**src/rtl/seq_mult_pkg.sv**
```systemverilog
// Shared definitions for the sequential radix-4 signed multiplier.
// Holds the controller state encoding, the partial-product width extension
// and the helper functions that derive step count and counter width from WB.
package seq_mult_pkg;

    // Controller states; encoding is fixed so other blocks and debug tools
    // can decode the raw state value.
    typedef enum logic [1:0] {
        IDLE = 2'd0,
        RUN  = 2'd1,
        DONE = 2'd2
    } state_t;

    // A partial is A times a digit in [-2, 3]; two extra bits cover 3*A and
    // -2*A for the most negative A.
    localparam int PART_EXT = 2;

    // Number of radix-4 steps: one per multiplier bit pair.
    function automatic int step_count(input int wb);
        return wb / 2;
    endfunction

    // Width of the step counter, never less than one bit.
    function automatic int step_cnt_width(input int wb);
        int n;
        n = wb / 2;
        return (n > 1) ? $clog2(n) : 1;
    endfunction

endpackage

```
**src/rtl/seq_mult_layer.sv**
```systemverilog
// Purpose : one radix-4 step - partial product A * digit, digit from a bit pair.
// Latency : purely combinational.
// Backpressure: none; the caller decides when the result is consumed.
// Ports   : a_i (WA-bit signed multiplicand), b_low_i / b_high_i (multiplier
//           bit pair), last_i (bit pair holds the multiplier MSB),
//           partial_o (WA+2-bit signed partial).
module seq_mult_layer
    import seq_mult_pkg::*;
#(
    parameter int WA = 8
) (
    input  logic [WA-1:0]          a_i,
    input  logic                   b_low_i,
    input  logic                   b_high_i,
    input  logic                   last_i,
    output logic [WA+PART_EXT-1:0] partial_o
);

    localparam int PW = WA + PART_EXT;

    logic signed [PW-1:0] a_x1;
    logic signed [PW-1:0] a_x2;
    logic signed [PW-1:0] a_x3;

    assign a_x1 = {{PART_EXT{a_i[WA-1]}}, a_i};
    assign a_x2 = a_x1 <<< 1;
    assign a_x3 = a_x1 + a_x2;

    // Ordinary pairs carry weight +2 on the high bit. The pair containing
    // the multiplier MSB gives that bit weight -2, which is what makes the
    // whole multiplier read as two's complement.
    always_comb begin
        partial_o = '0;
        case ({last_i, b_high_i, b_low_i})
            3'b0_00: partial_o = '0;
            3'b0_01: partial_o = a_x1;
            3'b0_10: partial_o = a_x2;
            3'b0_11: partial_o = a_x3;
            3'b1_00: partial_o = '0;
            3'b1_01: partial_o = a_x1;
            3'b1_10: partial_o = -a_x2;
            3'b1_11: partial_o = a_x1 - a_x2;
            default: partial_o = '0;
        endcase
    end

endmodule

```
**src/rtl/seq_mult_ctrl.sv**
```systemverilog
// Purpose : sequential signed multiplier, WB/2 radix-4 steps per product.
// Latency : out_valid rises WB/2 cycles after the accepting edge.
// Backpressure: product held in DONE until out_ready; in_ready only in IDLE.
// Ports   : clk, rst (async active-high), flush (sync abort),
//           in_valid/in_ready/a_in/b_in (operand handshake),
//           out_valid/out_ready/product (result handshake), busy (RUN or DONE).
module seq_mult_ctrl
    import seq_mult_pkg::*;
#(
    parameter int WA = 8,
    parameter int WB = 8
) (
    input  logic               clk,
    input  logic               rst,
    input  logic               flush,
    input  logic               in_valid,
    output logic               in_ready,
    input  logic [WA-1:0]      a_in,
    input  logic [WB-1:0]      b_in,
    output logic               out_valid,
    input  logic               out_ready,
    output logic [WA+WB-1:0]   product,
    output logic               busy
);

    localparam int N   = step_count(WB);
    localparam int KW  = step_cnt_width(WB);
    localparam int PW  = WA + PART_EXT;
    localparam int PRW = WA + WB;
    localparam logic [KW-1:0] K_LAST = KW'(N - 1);

    state_t           state_q, state_d;
    logic [WA-1:0]    a_q, a_d;
    logic [WB-1:0]    b_q, b_d;
    logic [PRW-1:0]   acc_q, acc_d;
    logic [KW-1:0]    k_q, k_d;

    logic             accept;
    logic             last_step;
    logic             b_low;
    logic             b_high;
    logic [PW-1:0]    partial;
    logic [PRW-1:0]   partial_ext;
    logic [PRW-1:0]   partial_sh;

    // ------------------------------------------------------------------
    // FSM: state register
    // ------------------------------------------------------------------
    always_ff @(posedge clk or posedge rst) begin
        if (rst) begin
            state_q <= IDLE;
        end else begin
            state_q <= state_d;
        end
    end

    // ------------------------------------------------------------------
    // FSM: next state. flush wins over every handshake on the same edge.
    // ------------------------------------------------------------------
    always_comb begin
        state_d = state_q;
        if (flush) begin
            state_d = IDLE;
        end else begin
            case (state_q)
                IDLE:    if (in_valid)  state_d = RUN;
                RUN:     if (last_step) state_d = DONE;
                DONE:    if (out_ready) state_d = IDLE;
                default:                state_d = IDLE;
            endcase
        end
    end

    // ------------------------------------------------------------------
    // FSM: outputs. All handshake outputs decode the registered state only,
    // so there is no combinational path from in_valid or out_ready.
    // ------------------------------------------------------------------
    always_comb begin
        in_ready  = (state_q == IDLE);
        out_valid = (state_q == DONE);
        busy      = (state_q == RUN) || (state_q == DONE);
        product   = (state_q == DONE) ? acc_q : '0;
    end

    // ------------------------------------------------------------------
    // Datapath
    // ------------------------------------------------------------------
    assign accept    = (state_q == IDLE) && in_valid && !flush;
    assign last_step = (k_q == K_LAST);

    // Bit pair for step k sits at b[2k+1:2k].
    assign b_low  = b_q[{k_q, 1'b0}];
    assign b_high = b_q[{k_q, 1'b1}];

    seq_mult_layer #(
        .WA (WA)
    ) u_layer (
        .a_i       (a_q),
        .b_low_i   (b_low),
        .b_high_i  (b_high),
        .last_i    (last_step),
        .partial_o (partial)
    );

    // Sign-extend to the product width, then weight by 4^k. Truncation to
    // PRW bits is exact because the true product always fits.
    assign partial_ext = {{(PRW - PW){partial[PW-1]}}, partial};
    assign partial_sh  = partial_ext << {k_q, 1'b0};

    always_comb begin
        a_d   = a_q;
        b_d   = b_q;
        acc_d = acc_q;
        k_d   = k_q;
        if (flush) begin
            acc_d = '0;
            k_d   = '0;
        end else if (accept) begin
            a_d   = a_in;
            b_d   = b_in;
            acc_d = '0;
            k_d   = '0;
        end else if (state_q == RUN) begin
            acc_d = acc_q + partial_sh;
            k_d   = last_step ? '0 : k_q + KW'(1);
        end
    end

    always_ff @(posedge clk or posedge rst) begin
        if (rst) begin
            a_q   <= '0;
            b_q   <= '0;
            acc_q <= '0;
            k_q   <= '0;
        end else begin
            a_q   <= a_d;
            b_q   <= b_d;
            acc_q <= acc_d;
            k_q   <= k_d;
        end
    end

endmodule

```
**config.mk**
```make
export PLATFORM = ihp-sg13g2
export DESIGN_NAME = seq_mult_ctrl
export DESIGN_NICKNAME = d
export VERILOG_FILES = /design/src/rtl/seq_mult_pkg.sv /design/src/rtl/seq_mult_layer.sv /design/src/rtl/seq_mult_ctrl.sv
export SDC_FILE = /design/constraint.sdc
export NUM_CORES = 1
export LEC_CHECK = 0
export BUFFER_PORTS_ARGS = -buffer_cell sg13g2_buf_2
export CAP_MARGIN = 20
export CORE_MARGIN = 20
export CORE_UTILIZATION = 55
export CTS_CLUSTER_SIZE = 4
export DETAILED_ROUTE_END_ITERATION = 10
export GPL_TIMING_DRIVEN = 0
export PLACE_DENSITY = 0.9
export SYNTH_ARGS = -nofsm -noshare
export SYNTH_HDL_FRONTEND = slang
export SYNTH_SLANG_ARGS = --single-unit
```
**constraint.sdc**
```tcl
create_clock -name clk -period 3.21 [get_ports clk]
set_input_delay 0.642 -clock clk [delete_from_list [all_inputs] [get_ports clk]]
set_output_delay 0.642 -clock clk [all_outputs]
set_load 0.02 [all_outputs]
```
==> impl_results.md, run 1 <==
- Iteration-0 DRC Markers: 587
- Routability cong.: 0.510
- Fillers: 544
- Critical path type: flop to flop
- Ports: 40
- Mapped Area: 6790 um^2
- Total congestion overflow: 0
- Synth Instances: 544
- Horiz. Die Dim: 151 um
- Area contributors post-synth: dfrbpq_1, o21ai_1, mux2_1
- Final Hold Slack: 0.330 ns
- Share of layout cells above drive strength 1: 16.3%
- Cell depth of the worst flop-to-flop path: 24
- Most frequent cell after synthesis: o21ai_1
- PwrDens: 242 nW/um^2
- Routed Metal4 length: 3370 um
- Multi-input gate area: 4430 um^2
- Metal3 WL: 7870 um
- Routed Metal2 length: 8630 um
- Outcome: complete, but fails checks
- Peak VDD IR: 5.14 mV
- Die ar.: 22800 um^2
- Sw Ratio: 38.0%
- DRT Wirelength: 20100 um
- Tapcells: 0
- First-pass GRT wire length: 28600 um
- Antenna diodes: 0
- Antenna violations before repair: 0
- Final max-slew violation count: 0
- Fmax: 0.289 GHz
- CTS tree: built
- CP startpoint kind: flop
- CP arrival: 3.57 ns
- Clock power share: 11.8%
- Row Count: 28
- Syn Area/Cell: 12.5 um^2
- Nets: 705
- Clk buf depth: 2
- Tightest Pin Transition: 0.372 ns
- Via-per-instance ratio: 7.48
- Num Clock Sinks: 36
- Max-slew headroom: 85.2%
- Sequential Area: 1760 um^2
- Skew-Pair Late Insertion Delay: 0.24 ns
- Combinational power share: 51.2%
- Setup crit end kind: flop
- Initial core utilization: 57.9%
- Final Setup Violations: 5
- Synth warn: 1
- Post-layout min period: 3.46 ns
- Antenna Nets Post-Route: 0
- Distinct cells, synth: 37
- Final Total Pwr: 1.97 mW
- TNS Setup: -1.02 ns
- Synth top area share: 26.0%
- Fin crit share: 108%
- Net Sw Power: 0.750 mW
- DRC viols: 0
- IO Port Bufs: 38
- DR vias: 5129
- Flop pwr share: 37.0%
- Drt pass-1 iters: 6
- Synthesized Nets: 565
- Failing checks: negative setup slack
- Top cells by count, synth: o21ai_1, nor2_1, nand2_1
- Top_reg_cell synth: dfrbpq_1
- Core region area: 11700 um^2
- Worst Path Max Fanout: 8
- H-tree depth: 3
- LEAKAGE: 280 nW
- DR WL/cell: 29.3 um
- Crit path required time: 3.33 ns
- Pint: 1.22 mW
- Worst Setup Slack, final: -0.246 ns
- Final hold vios: 0
- Worst Hold Class: flop to flop
- GRT Total Usage: 11.1%
- Vias in the first global route: 4398
- Max Cap Viol: 0
- Detail Placement HPWL: 13500 um
- RSZ-0062 raised after global routing: true
- Max-fanout violation count: 0
- Inserted Clock Buffers: 9
- Die height: 151 um
- Synthesized flop and latch total: 36
- Cell taking the most area after synthesis: dfrbpq_1
- Seq/Total Area, Yosys: 26.0%
- WHS Path Cells: 2
- Pin count of the biggest net entering global routing: 9
- Clk_skew: 0.0120 ns
- CTS Root Cell: buf_4
- P&R area growth vs syn: 19.9%
- Clock-pin slew on the worst setup and hold paths: 0.05 ns
-- critical path, stage by stage (launching register included) --
cell and delay, ns:
dfrbpq_1 0.23, buf_4 0.14, buf_2 0.10, buf_2 0.13
nor3_1 0.07, a221oi_1 0.16, nor2_2 0.11, nor2_2 0.08
mux2_1 0.19, a221oi_1 0.21, buf_1 0.12, nand3b_1 0.11
buf_4 0.11, a221oi_1 0.15, nand4_1 0.18, a221oi_1 0.16
buf_2 0.13, o21ai_1 0.08, o21ai_1 0.14, buf_2 0.13
nand3_1 0.12, nor2b_1 0.14, o21ai_1 0.18, a22oi_1 0.11
inv_1 0.04
-- metrics by stage --
stage | utilization, % | area [um^2] | std cells | setup WS (ns)
global placement | 60.8 | 7140 | 582 | -0.179
detailed placement | 63.2 | 7420 | 620 | -0.578
floorplan | - | 6790 | 544 | 0.235
finish | 69.4 | 8150 | 686 | -0.246
global route | 69.4 | 8150 | 686 | -0.441
CTS | 68.4 | 8030 | 683 | 0.00244
-- cell families (layout without fill, tap and decap cells) --
logic type	Yosys count	after routing	share of synthesized area (%)
AO/OA/AOI/OAI	133	133	19.9
AND/OR/NAND/NOR	248	248	32.1
XOR/XNOR	18	18	3.85
flip-flops	36	36	26.0
multiplexers	28	28	8.68
buffers and inverters	81	223	9.56
-- cell usage in the layout (no fill, tap or decap), types with 11 or more instances in the layout --
| cell | netlist | routed |
|---|---|---|
| a22oi_1 | 22 | 22 |
| nor2b_1 | 12 | 12 |
| mux2_1 | 23 | 23 |
| and2_1 | 22 | 22 |
| o21ai_1 | 59 | 59 |
| nand3_1 | 27 | 27 |
| a221oi_1 | 14 | 14 |
| buf_4 | 5 | 22 |
| nor3_1 | 25 | 24 |
| dfrbpq_1 | 36 | 36 |
| nand2b_1 | 11 | 11 |
| buf_2 | 10 | 66 |
| nand2_1 | 48 | 47 |
| a21oi_1 | 31 | 30 |
| nor2_1 | 56 | 52 |
| inv_1 | 35 | 38 |
| buf_1 | 26 | 88 |
-- power groups by stage --
| stage | Sequential (mW) | Clock, mW | Combinational (mW) |
|---|---|---|---|
| 2_1_floorplan | 0.724 | 0 | 0.608 |
| 3_3_place_gp | 0.732 | 0 | 0.729 |
| 3_5_place_dp | 0.735 | 0 | 0.791 |
| 4_1_cts | 0.727 | 0.228 | 0.895 |
| 5_1_grt | 0.736 | 0.249 | 1.07 |
| 6_report | 0.730 | 0.232 | 1.01 |
-- final timing paths --
kind / startpoint / slack [ns] / to
setup / recovery: a_q[0]$_DFFE_PP0P_ / -0.25 / acc_q[12]$_DFFE_PP0P_
max in group asynchronous: rst / 1.99 / b_q[6]$_DFFE_PP0P_
hold / removal: acc_q[10]$_DFFE_PP0P_ / 0.33 / acc_q[10]$_DFFE_PP0P_
min in group asynchronous: rst / 0.76 / acc_q[9]$_DFFE_PP0P_
setup reg to reg: a_q[0]$_DFFE_PP0P_ / -0.25 / acc_q[12]$_DFFE_PP0P_
hold reg to reg: acc_q[10]$_DFFE_PP0P_ / 0.33 / acc_q[10]$_DFFE_PP0P_
-- registers in the layout, summed over array words and instances, names as in the netlist --
register and flops:
state_q 2, a_q 8, b_q 8, k_q 2, acc_q 16
-- per-layer routing --
metal	vias up	GRT usage [%]	part of all wire (%)
Metal3	592	16.2	39
Metal4	33	1.23	17
Metal1	2212	-	-
Metal5	-	0	0.99
Metal2	2292	28.7	43
-- repair_timing --
item	in CTS	in global routing
hold endpoints to repair	0	0
hold buffers	0	0
setup buffers	50	9
resized for setup	27	21
pin swaps	19	9
setup endpoints to repair	6	6
-- layout make-up --
type | count | area share [%]
repair buffers | 129 | 13.9
clock buffers | 9 | 1.60
inverters | 37 | 2.54
plain buffers | 44 | 5.57
clock inverters | 4 | 0.267
multi-input cells | 427 | 54.4
flip-flops and latches | 36 | 21.6
(Power assumes the default switching activity.)
==> inputs of run 2 (changes only) <==
- PLACE_DENSITY: 0.9 -> 0.91
- SLEW_MARGIN: not set -> 20
- SYNTH_HIERARCHICAL: not set -> 1
==> impl_results.md, run 2 <==
- Top Registers: acc_q x16, a_q x8, b_q x8 (unchanged)
- Worst Setup Slack, final: -0.222 ns (was -0.246 ns)
- Fmax: 0.291 GHz (was 0.289 GHz)
- Mapped Area: 6250 um^2 (was 6790 um^2)
- First-pass GRT wire length: 25200 um (was 28600 um)
- Final hold vios: 0 (unchanged)
- Nets: 627 (was 705)
- Top cells by count, synth: o21ai_1, nor2_1, dfrbpq_1 (was o21ai_1, nor2_1, nand2_1)
- Tightest Pin Transition: 0.426 ns (was 0.372 ns)
- Top_reg_cell synth: dfrbpq_1 (unchanged)
- Routability cong.: 0.518 (was 0.510)
- DR WL/cell: 28.0 um (was 29.3 um)
- GRT Total Usage: 10.1% (was 11.1%)
- Clk_skew: 0.00837 ns (was 0.0120 ns)
- Area contributors post-synth: dfrbpq_1, o21ai_1, mux2_1 (unchanged)
- Crit path required time: 3.33 ns (about the same)
- P&R area growth vs syn: 19.8% (was 19.9%)
- Drt pass-1 iters: 5 (was 6)
- Seq/Total Area, Yosys: 28.2% (was 26.0%)
- Detail Placement HPWL: 11100 um (was 13500 um)
- LEAKAGE: 265 nW (was 280 nW)
- Top reg by flops: acc_q (unchanged)
- Synth Instances: 466 (was 544)
- Crit path top cell by count: buf_1
- Peak VDD IR: 2.05 mV (was 5.14 mV)
- Cell taking the most area after synthesis: dfrbpq_1 (unchanged)
- IO Port Bufs: 39 (was 38)
- Largest register FFs: 16 (unchanged)
- CP startpoint kind: flop (unchanged)
- Vias in the first global route: 3886 (was 4398)
- Placed cells: 534 (was 620)
- Skew-Pair Late Insertion Delay: 0.24 ns (about the same)
- Worst Path Max Fanout: 8 (unchanged)
- DRC viols: 0 (unchanged)
- Post-layout min period: 3.43 ns (was 3.46 ns)
- Max Cap Viol: 0 (unchanged)
- Antenna violations before repair: 0 (unchanged)
- Post-CTS Hold Buffers: 0 (unchanged)
- Combinational power share: 52.3% (was 51.2%)
- Commonest non-fill, non-tap cell in the layout: buf_1 (unchanged)
- Net Sw Power: 0.789 mW (was 0.750 mW)
- Slowest cell on crit path: mux4_1 (was dfrbpq_1)
- Cell depth of the worst flop-to-flop path: 30 (was 24)
- Total congestion overflow: 0 (unchanged)
- Distinct cells, synth: 35 (was 37)
- Clk buf depth: 2 (unchanged)
- Via-per-instance ratio: 7.19 (was 7.48)
- Synth top area share: 28.2% (was 26.0%)
- Flop pwr share: 36.9% (was 37.0%)
- Clock-pin slew on the worst setup and hold paths: 0.05 ns (about the same)
- Tapcells: 0 (unchanged)
- RSZ-0062 raised after global routing: true (unchanged)
- Fin crit share: 107% (was 108%)
- PwrDens: 276 nW/um^2 (was 242 nW/um^2)
- Syn Area/Cell: 13.4 um^2 (was 12.5 um^2)
- Sw Ratio: 38.2% (was 38.0%)
- Inserted Clock Buffers: 9 (unchanged)
- Pint: 1.27 mW (was 1.22 mW)
- Critical path type: flop to flop (unchanged)
- Most frequent cell after synthesis: o21ai_1 (unchanged)
- Core region area: 10800 um^2 (was 11700 um^2)
- Pin count of the biggest net entering global routing: 9 (unchanged)
- Worst Hold Class: flop to flop (unchanged)
- Max-slew headroom: 83.0% (was 85.2%)
- H-tree depth: 3 (unchanged)
- Outcome: complete, but fails checks (unchanged)
- Fillers: 475 (was 544)
- Failing checks: negative setup slack (unchanged)
- Final max-slew violation count: 0 (unchanged)
- Commonest non-fill, non-tap cells in the layout: buf_1, o21ai_1, buf_2 (was buf_1, buf_2, o21ai_1)
- Synth warn: 4 (was 1)
- Highest cell delay on the worst timing path: 0.27 ns (was 0.23 ns)
- CTS Root Cell: buf_4 (unchanged)
- Final Setup Violations: 6 (was 5)
- Die height: 147 um (was 151 um)
- Post-Layout Cell Count: 608 (was 686)
- DR vias: 4370 (was 5129)
- Synthesized flop and latch total: 36 (unchanged)
- CP arrival: 3.55 ns (was 3.57 ns)
- Antenna diodes: 0 (unchanged)
- Num Clock Sinks: 36 (unchanged)
- Max-fanout violation count: 0 (unchanged)
- DRT Wirelength: 17000 um (was 20100 um)
- Share of layout cells above drive strength 1: 14.8% (was 16.3%)
- Final Hold Slack: 0.321 ns (was 0.330 ns)
- WHS Path Cells: 1 (was 2)
- Antenna Nets Post-Route: 0 (unchanged)
- Final Total Pwr: 2.06 mW (was 1.97 mW)
- Die ar.: 21500 um^2 (was 22800 um^2)
- Synthesized Nets: 487 (was 565)
- CTS tree: built (unchanged)
- Setup crit end kind: flop (unchanged)
- Row Count: 27 (was 28)
- Ports: 40 (unchanged)
- Clock power share: 10.8% (was 11.8%)
- Horiz. Die Dim: 147 um (was 151 um)
- Initial core utilization: 57.7% (was 57.9%)
- Iteration-0 DRC Markers: 632 (was 587)
[run 2: timing repair]
action | 4_1_cts | 5_1_grt
setup endpoints to repair | 10 | 9
setup buffers | 43 | 27
pin swaps | 29 | 18
gates resized for setup | 35 | 11
[run 2: path summary, 6_finish.rpt]
check	from	to	slack, ns
max	k_q[0]$_DFFE_PP0P_	acc_q[9]$_DFFE_PP0P_	-0.22
min reg2reg	b_q[4]$_DFFE_PP0P_	b_q[4]$_DFFE_PP0P_	0.32
min in group asynchronous	rst	acc_q[9]$_DFFE_PP0P_	0.83
min	b_q[4]$_DFFE_PP0P_	b_q[4]$_DFFE_PP0P_	0.32
max reg2reg	k_q[0]$_DFFE_PP0P_	acc_q[9]$_DFFE_PP0P_	-0.22
max in group asynchronous	rst	a_q[5]$_DFFE_PP0P_	2.02
[run 2: cells by family after synthesis]
| group | count (synthesis) | share of synthesized area (%) |
|---|---|---|
| multiplexers | 30 | 10.6 |
| buffers and inverters | 54 | 7.44 |
| AO/OA/AOI/OAI | 133 | 21.5 |
| XOR/XNOR | 21 | 4.88 |
| AND/OR/NAND/NOR | 192 | 27.3 |
| flip-flops | 36 | 28.2 |
[run 2: metrics by stage]
stage	util (%)	worst slack, ns	instance area [um^2]	TNS (ns)
6_report	69.1	-0.222	7480	-0.895
5_1_grt	69.1	-0.311	7480	-1.67
4_1_cts	68.5	-0.0668	7410	-0.155
3_5_place_dp	62.9	-1.08	6810	-7.25
3_3_place_gp	61.0	-0.404	6600	-1.71
2_1_floorplan	-	0.0282	6250	0
[run 2: critical path, delay by kind of cell, from the launching register on]
kind	cells	cell delay, ns
flip-flops	1	0.23
XOR/XNOR	1	0.17
AND/OR/NAND/NOR	2	0.29
AO/OA/AOI/OAI	7	0.74
buffers and inverters	18	1.42
multiplexers	2	0.45
[run 2: power groups by stage]
stage	logic (mW)	registers (mW)	clock network, mW
2_1_floorplan	0.660	0.748	0
3_3_place_gp	0.770	0.760	0
3_5_place_dp	0.842	0.765	0
4_1_cts	0.946	0.758	0.221
5_1_grt	1.14	0.767	0.244
6_report	1.08	0.762	0.222
[run 2: per-layer routing]
layer | GRT usage, % | vias to the layer above | routed length [um]
Metal1 | - | 1963 | -
Metal2 | 26.5 | 1930 | 7590
Metal3 | 14.1 | 462 | 6620
Metal4 | 1.83 | 15 | 2750
Metal5 | 0 | - | 84
[run 2: area by class of cell]
class | instances | area [um^2] | share of cell area, %
Clock inverter | 4 | 21.8 | 0.291
Multi-Input combinational cell | 376 | 4090 | 54.7
Buffer | 24 | 221 | 2.96
Clock buffer | 9 | 131 | 1.75
Timing Repair Buffer | 135 | 1120 | 14.9
Sequential cell | 36 | 1770 | 23.6
Inverter | 24 | 132 | 1.77
==> inputs of run 3 (changes only) <==
- ABC_AREA: not set -> 1
- CORE_UTILIZATION: 55 -> 54
==> impl_results.md, run 3 <==
- GRT Total Usage: 10.9% (was 10.1%)
- Tapcells: 0 (unchanged)
- Drt pass-1 iters: 5 (unchanged)
- Post-CTS Hold Buffers: 0 (unchanged)
- Nets: 625 (was 627)
- Setup crit end kind: flop (unchanged)
- H-tree depth: 3 (unchanged)
- Fin crit share: 117% (was 107%)
- Seq/Total Area, Yosys: 33.3% (was 28.2%)
- Routability cong.: 0.509 (was 0.518)
- DRT Wirelength: 17100 um (was 17000 um)
- Final hold vios: 0 (unchanged)
- Die ar.: 19300 um^2 (was 21500 um^2)
- Initial core utilization: 56.9% (was 57.7%)
- Num Clock Sinks: 36 (unchanged)
- Max-fanout violation count: 0 (unchanged)
- First-pass GRT wire length: 23800 um (was 25200 um)
- Antenna diodes: 0 (unchanged)
- IO Port Bufs: 39 (unchanged)
- CTS Root Cell: buf_4 (unchanged)
- Max-slew headroom: 78.7% (was 83.0%)
- Final Setup Violations: 10 (was 6)
- CP arrival: 3.86 ns (was 3.55 ns)
- Antenna Nets Post-Route: 0 (unchanged)
- Share of layout cells above drive strength 1: 21.6% (was 14.8%)
- Top cells by count, synth: nand2_1, nor2_1, inv_1 (was o21ai_1, nor2_1, dfrbpq_1)
- Tightest Pin Transition: 0.533 ns (was 0.426 ns)
- Synth top area share: 33.3% (was 28.2%)
- RSZ-0062 raised after global routing: true (unchanged)
- Iteration-0 DRC Markers: 619 (was 632)
- DR WL/cell: 28.3 um (was 28.0 um)
- Synth warn: 4 (unchanged)
- Pin count of the biggest net entering global routing: 9 (unchanged)
- Detail Placement HPWL: 8810 um (was 11100 um)
- Failing checks: negative setup slack (unchanged)
- Antenna violations before repair: 0 (unchanged)
- Mapped Area: 5290 um^2 (was 6250 um^2)
- Final max-slew violation count: 0 (unchanged)
- Commonest non-fill, non-tap cell in the layout: buf_1 (unchanged)
- Max Cap Viol: 0 (unchanged)
- DR vias: 4250 (was 4370)
- Core region area: 9300 um^2 (was 10800 um^2)
- CTS tree: built (unchanged)
- Crit path required time: 3.33 ns (about the same)
- Via-per-instance ratio: 7.01 (was 7.19)
- Distinct cells, synth: 26 (was 35)
- Clk buf depth: 2 (unchanged)
- Synthesized Nets: 456 (was 487)
- Worst Path Max Fanout: 8 (unchanged)
- Syn Area/Cell: 12.2 um^2 (was 13.4 um^2)
- Critical path type: flop to flop (unchanged)
- Commonest non-fill, non-tap cells in the layout: buf_1, nand2_1, inv_1 (was buf_1, o21ai_1, buf_2)
- Inserted Clock Buffers: 9 (unchanged)
- Post-layout min period: 3.74 ns (was 3.43 ns)
- Synth Instances: 435 (was 466)
- DRC viols: 0 (unchanged)
- Worst Hold Class: flop to flop (unchanged)
- Most frequent cell after synthesis: nand2_1 (was o21ai_1)
- Largest register FFs: 16 (unchanged)
- Clock-pin slew on the worst setup and hold paths: 0.04 ns (was 0.05 ns)
- CP startpoint kind: flop (unchanged)
- Ports: 40 (unchanged)
- Top_reg_cell synth: dfrbpq_1 (unchanged)
- Synthesized flop and latch total: 36 (unchanged)
- Area contributors post-synth: dfrbpq_1, nand2_1, o21ai_1 (was dfrbpq_1, o21ai_1, mux2_1)
- Top reg by flops: acc_q (unchanged)
- Worst Setup Slack, final: -0.532 ns (was -0.222 ns)
- P&R area growth vs syn: 31.3% (was 19.8%)
- Post-route cell area: 6950 um^2 (was 7480 um^2)
- Skew-Pair Late Insertion Delay: 0.24 ns (about the same)
- Cell taking the most area after synthesis: dfrbpq_1 (unchanged)
- Fmax: 0.267 GHz (was 0.291 GHz)
- Clk_skew: 0.00666 ns (was 0.00837 ns)
- Top Registers: acc_q x16, a_q x8, b_q x8 (unchanged)
- Row Count: 25 (was 27)
- Vias in the first global route: 3732 (was 3886)
- Crit path top cell by count: nand2_2 (was buf_1)
- Die height: 139 um (was 147 um)
- Total congestion overflow: 0 (unchanged)
- Highest cell delay on the worst timing path: 0.22 ns (was 0.27 ns)
- Slowest cell on crit path: o21ai_1 (was mux4_1)
- Post-DP Area: 5770 um^2 (was 6810 um^2)
- Outcome: complete, but fails checks (unchanged)
- Fillers: 358 (was 475)
- Horiz. Die Dim: 139 um (was 147 um)
-- run 3: cell count changes after synthesis, moves of 15 or more --
cell	before	now
inv_1	24	52
nand2_1	34	76
nand2_2	0	19
a21o_1	15	0
and2_1	29	3
a22oi_1	19	4
-- run 3: what timing repair did --
action | 4_1_cts | 5_1_grt
setup buffers | 98 | 31
endpoints found under the hold margin | 0 | 0
gates resized for setup | 31 | 33
endpoints found under the setup margin | 10 | 10
pin swaps | 25 | 32
-- run 3: metal layers --
metal	up-vias	wire [um]	global-route usage [%]
Metal5	-	52	0
Metal4	16	3330	2.89
Metal3	504	6390	14.5
Metal2	1941	7350	28.2
Metal1	1789	-	-
-- run 3: cell type report --
class,instances,area [um^2],share of cell area (%)
clock buffer,9,131,1.88
multi-input combinational,335,3280,47.2
buffer,10,116,1.67
clock inverter,4,21.8,0.313
inverter,54,307,4.41
sequential,36,1770,25.4
timing repair buffer,158,1320,19.0
-- run 3: cells by family (layout without fill, tap and decap cells) --
| family | Yosys count | count (layout) | synth area share, % |
|---|---|---|---|
| and+or+nand+nor | 219 | 219 | 34.6 |
| DFF | 36 | 36 | 33.3 |
| muxes | 18 | 18 | 6.17 |
| AOI/OAI and AO/OA | 83 | 83 | 14.5 |
| xor gates and xnor gates | 15 | 15 | 4.12 |
| buffers and inverters | 64 | 235 | 7.30 |
-- run 3: path summary, 6_finish.rpt --
path,startpoint,end,slack [ns],cells past startpoint
setup / recovery,k_q[1]$_DFFE_PP0P_,acc_q[14]$_DFFE_PP0P_,-0.53,34
hold / removal,acc_q[14]$_DFFE_PP0P_,acc_q[14]$_DFFE_PP0P_,0.31,2
setup reg to reg,k_q[1]$_DFFE_PP0P_,acc_q[14]$_DFFE_PP0P_,-0.53,34
hold reg to reg,acc_q[14]$_DFFE_PP0P_,acc_q[14]$_DFFE_PP0P_,0.31,2
max in group asynchronous,rst,acc_q[1]$_DFFE_PP0P_,1.78,5
min in group asynchronous,rst,acc_q[9]$_DFFE_PP0P_,0.81,3
-- run 3: worst max-delay path: cells and delay by family, from the launching register on --
family                 cells  cell delay, ns
buffers and inverters      4            0.40
flip-flops                 1            0.21
AO/OA/AOI/OAI              7            0.88
AND/OR/NAND/NOR           23            2.14
-- run 3: metrics by stage --
step	utilization [%]	instances	setup slack [ns]	TNS [ns]	hold slack, ns
2_1_floorplan	-	435	0.172	0	0.282
3_3_place_gp	60.7	474	-0.304	-1.10	0.300
3_5_place_dp	62.0	491	-0.657	-3.71	0.305
4_1_cts	72.7	602	0.0142	0	0.318
5_1_grt	74.7	606	-0.683	-4.63	0.329
6_report	74.7	606	-0.532	-2.96	0.307
Power of run 3 is not shown: default switching activity piles up to over one toggle a cycle in this logic, so the estimate is an artifact.
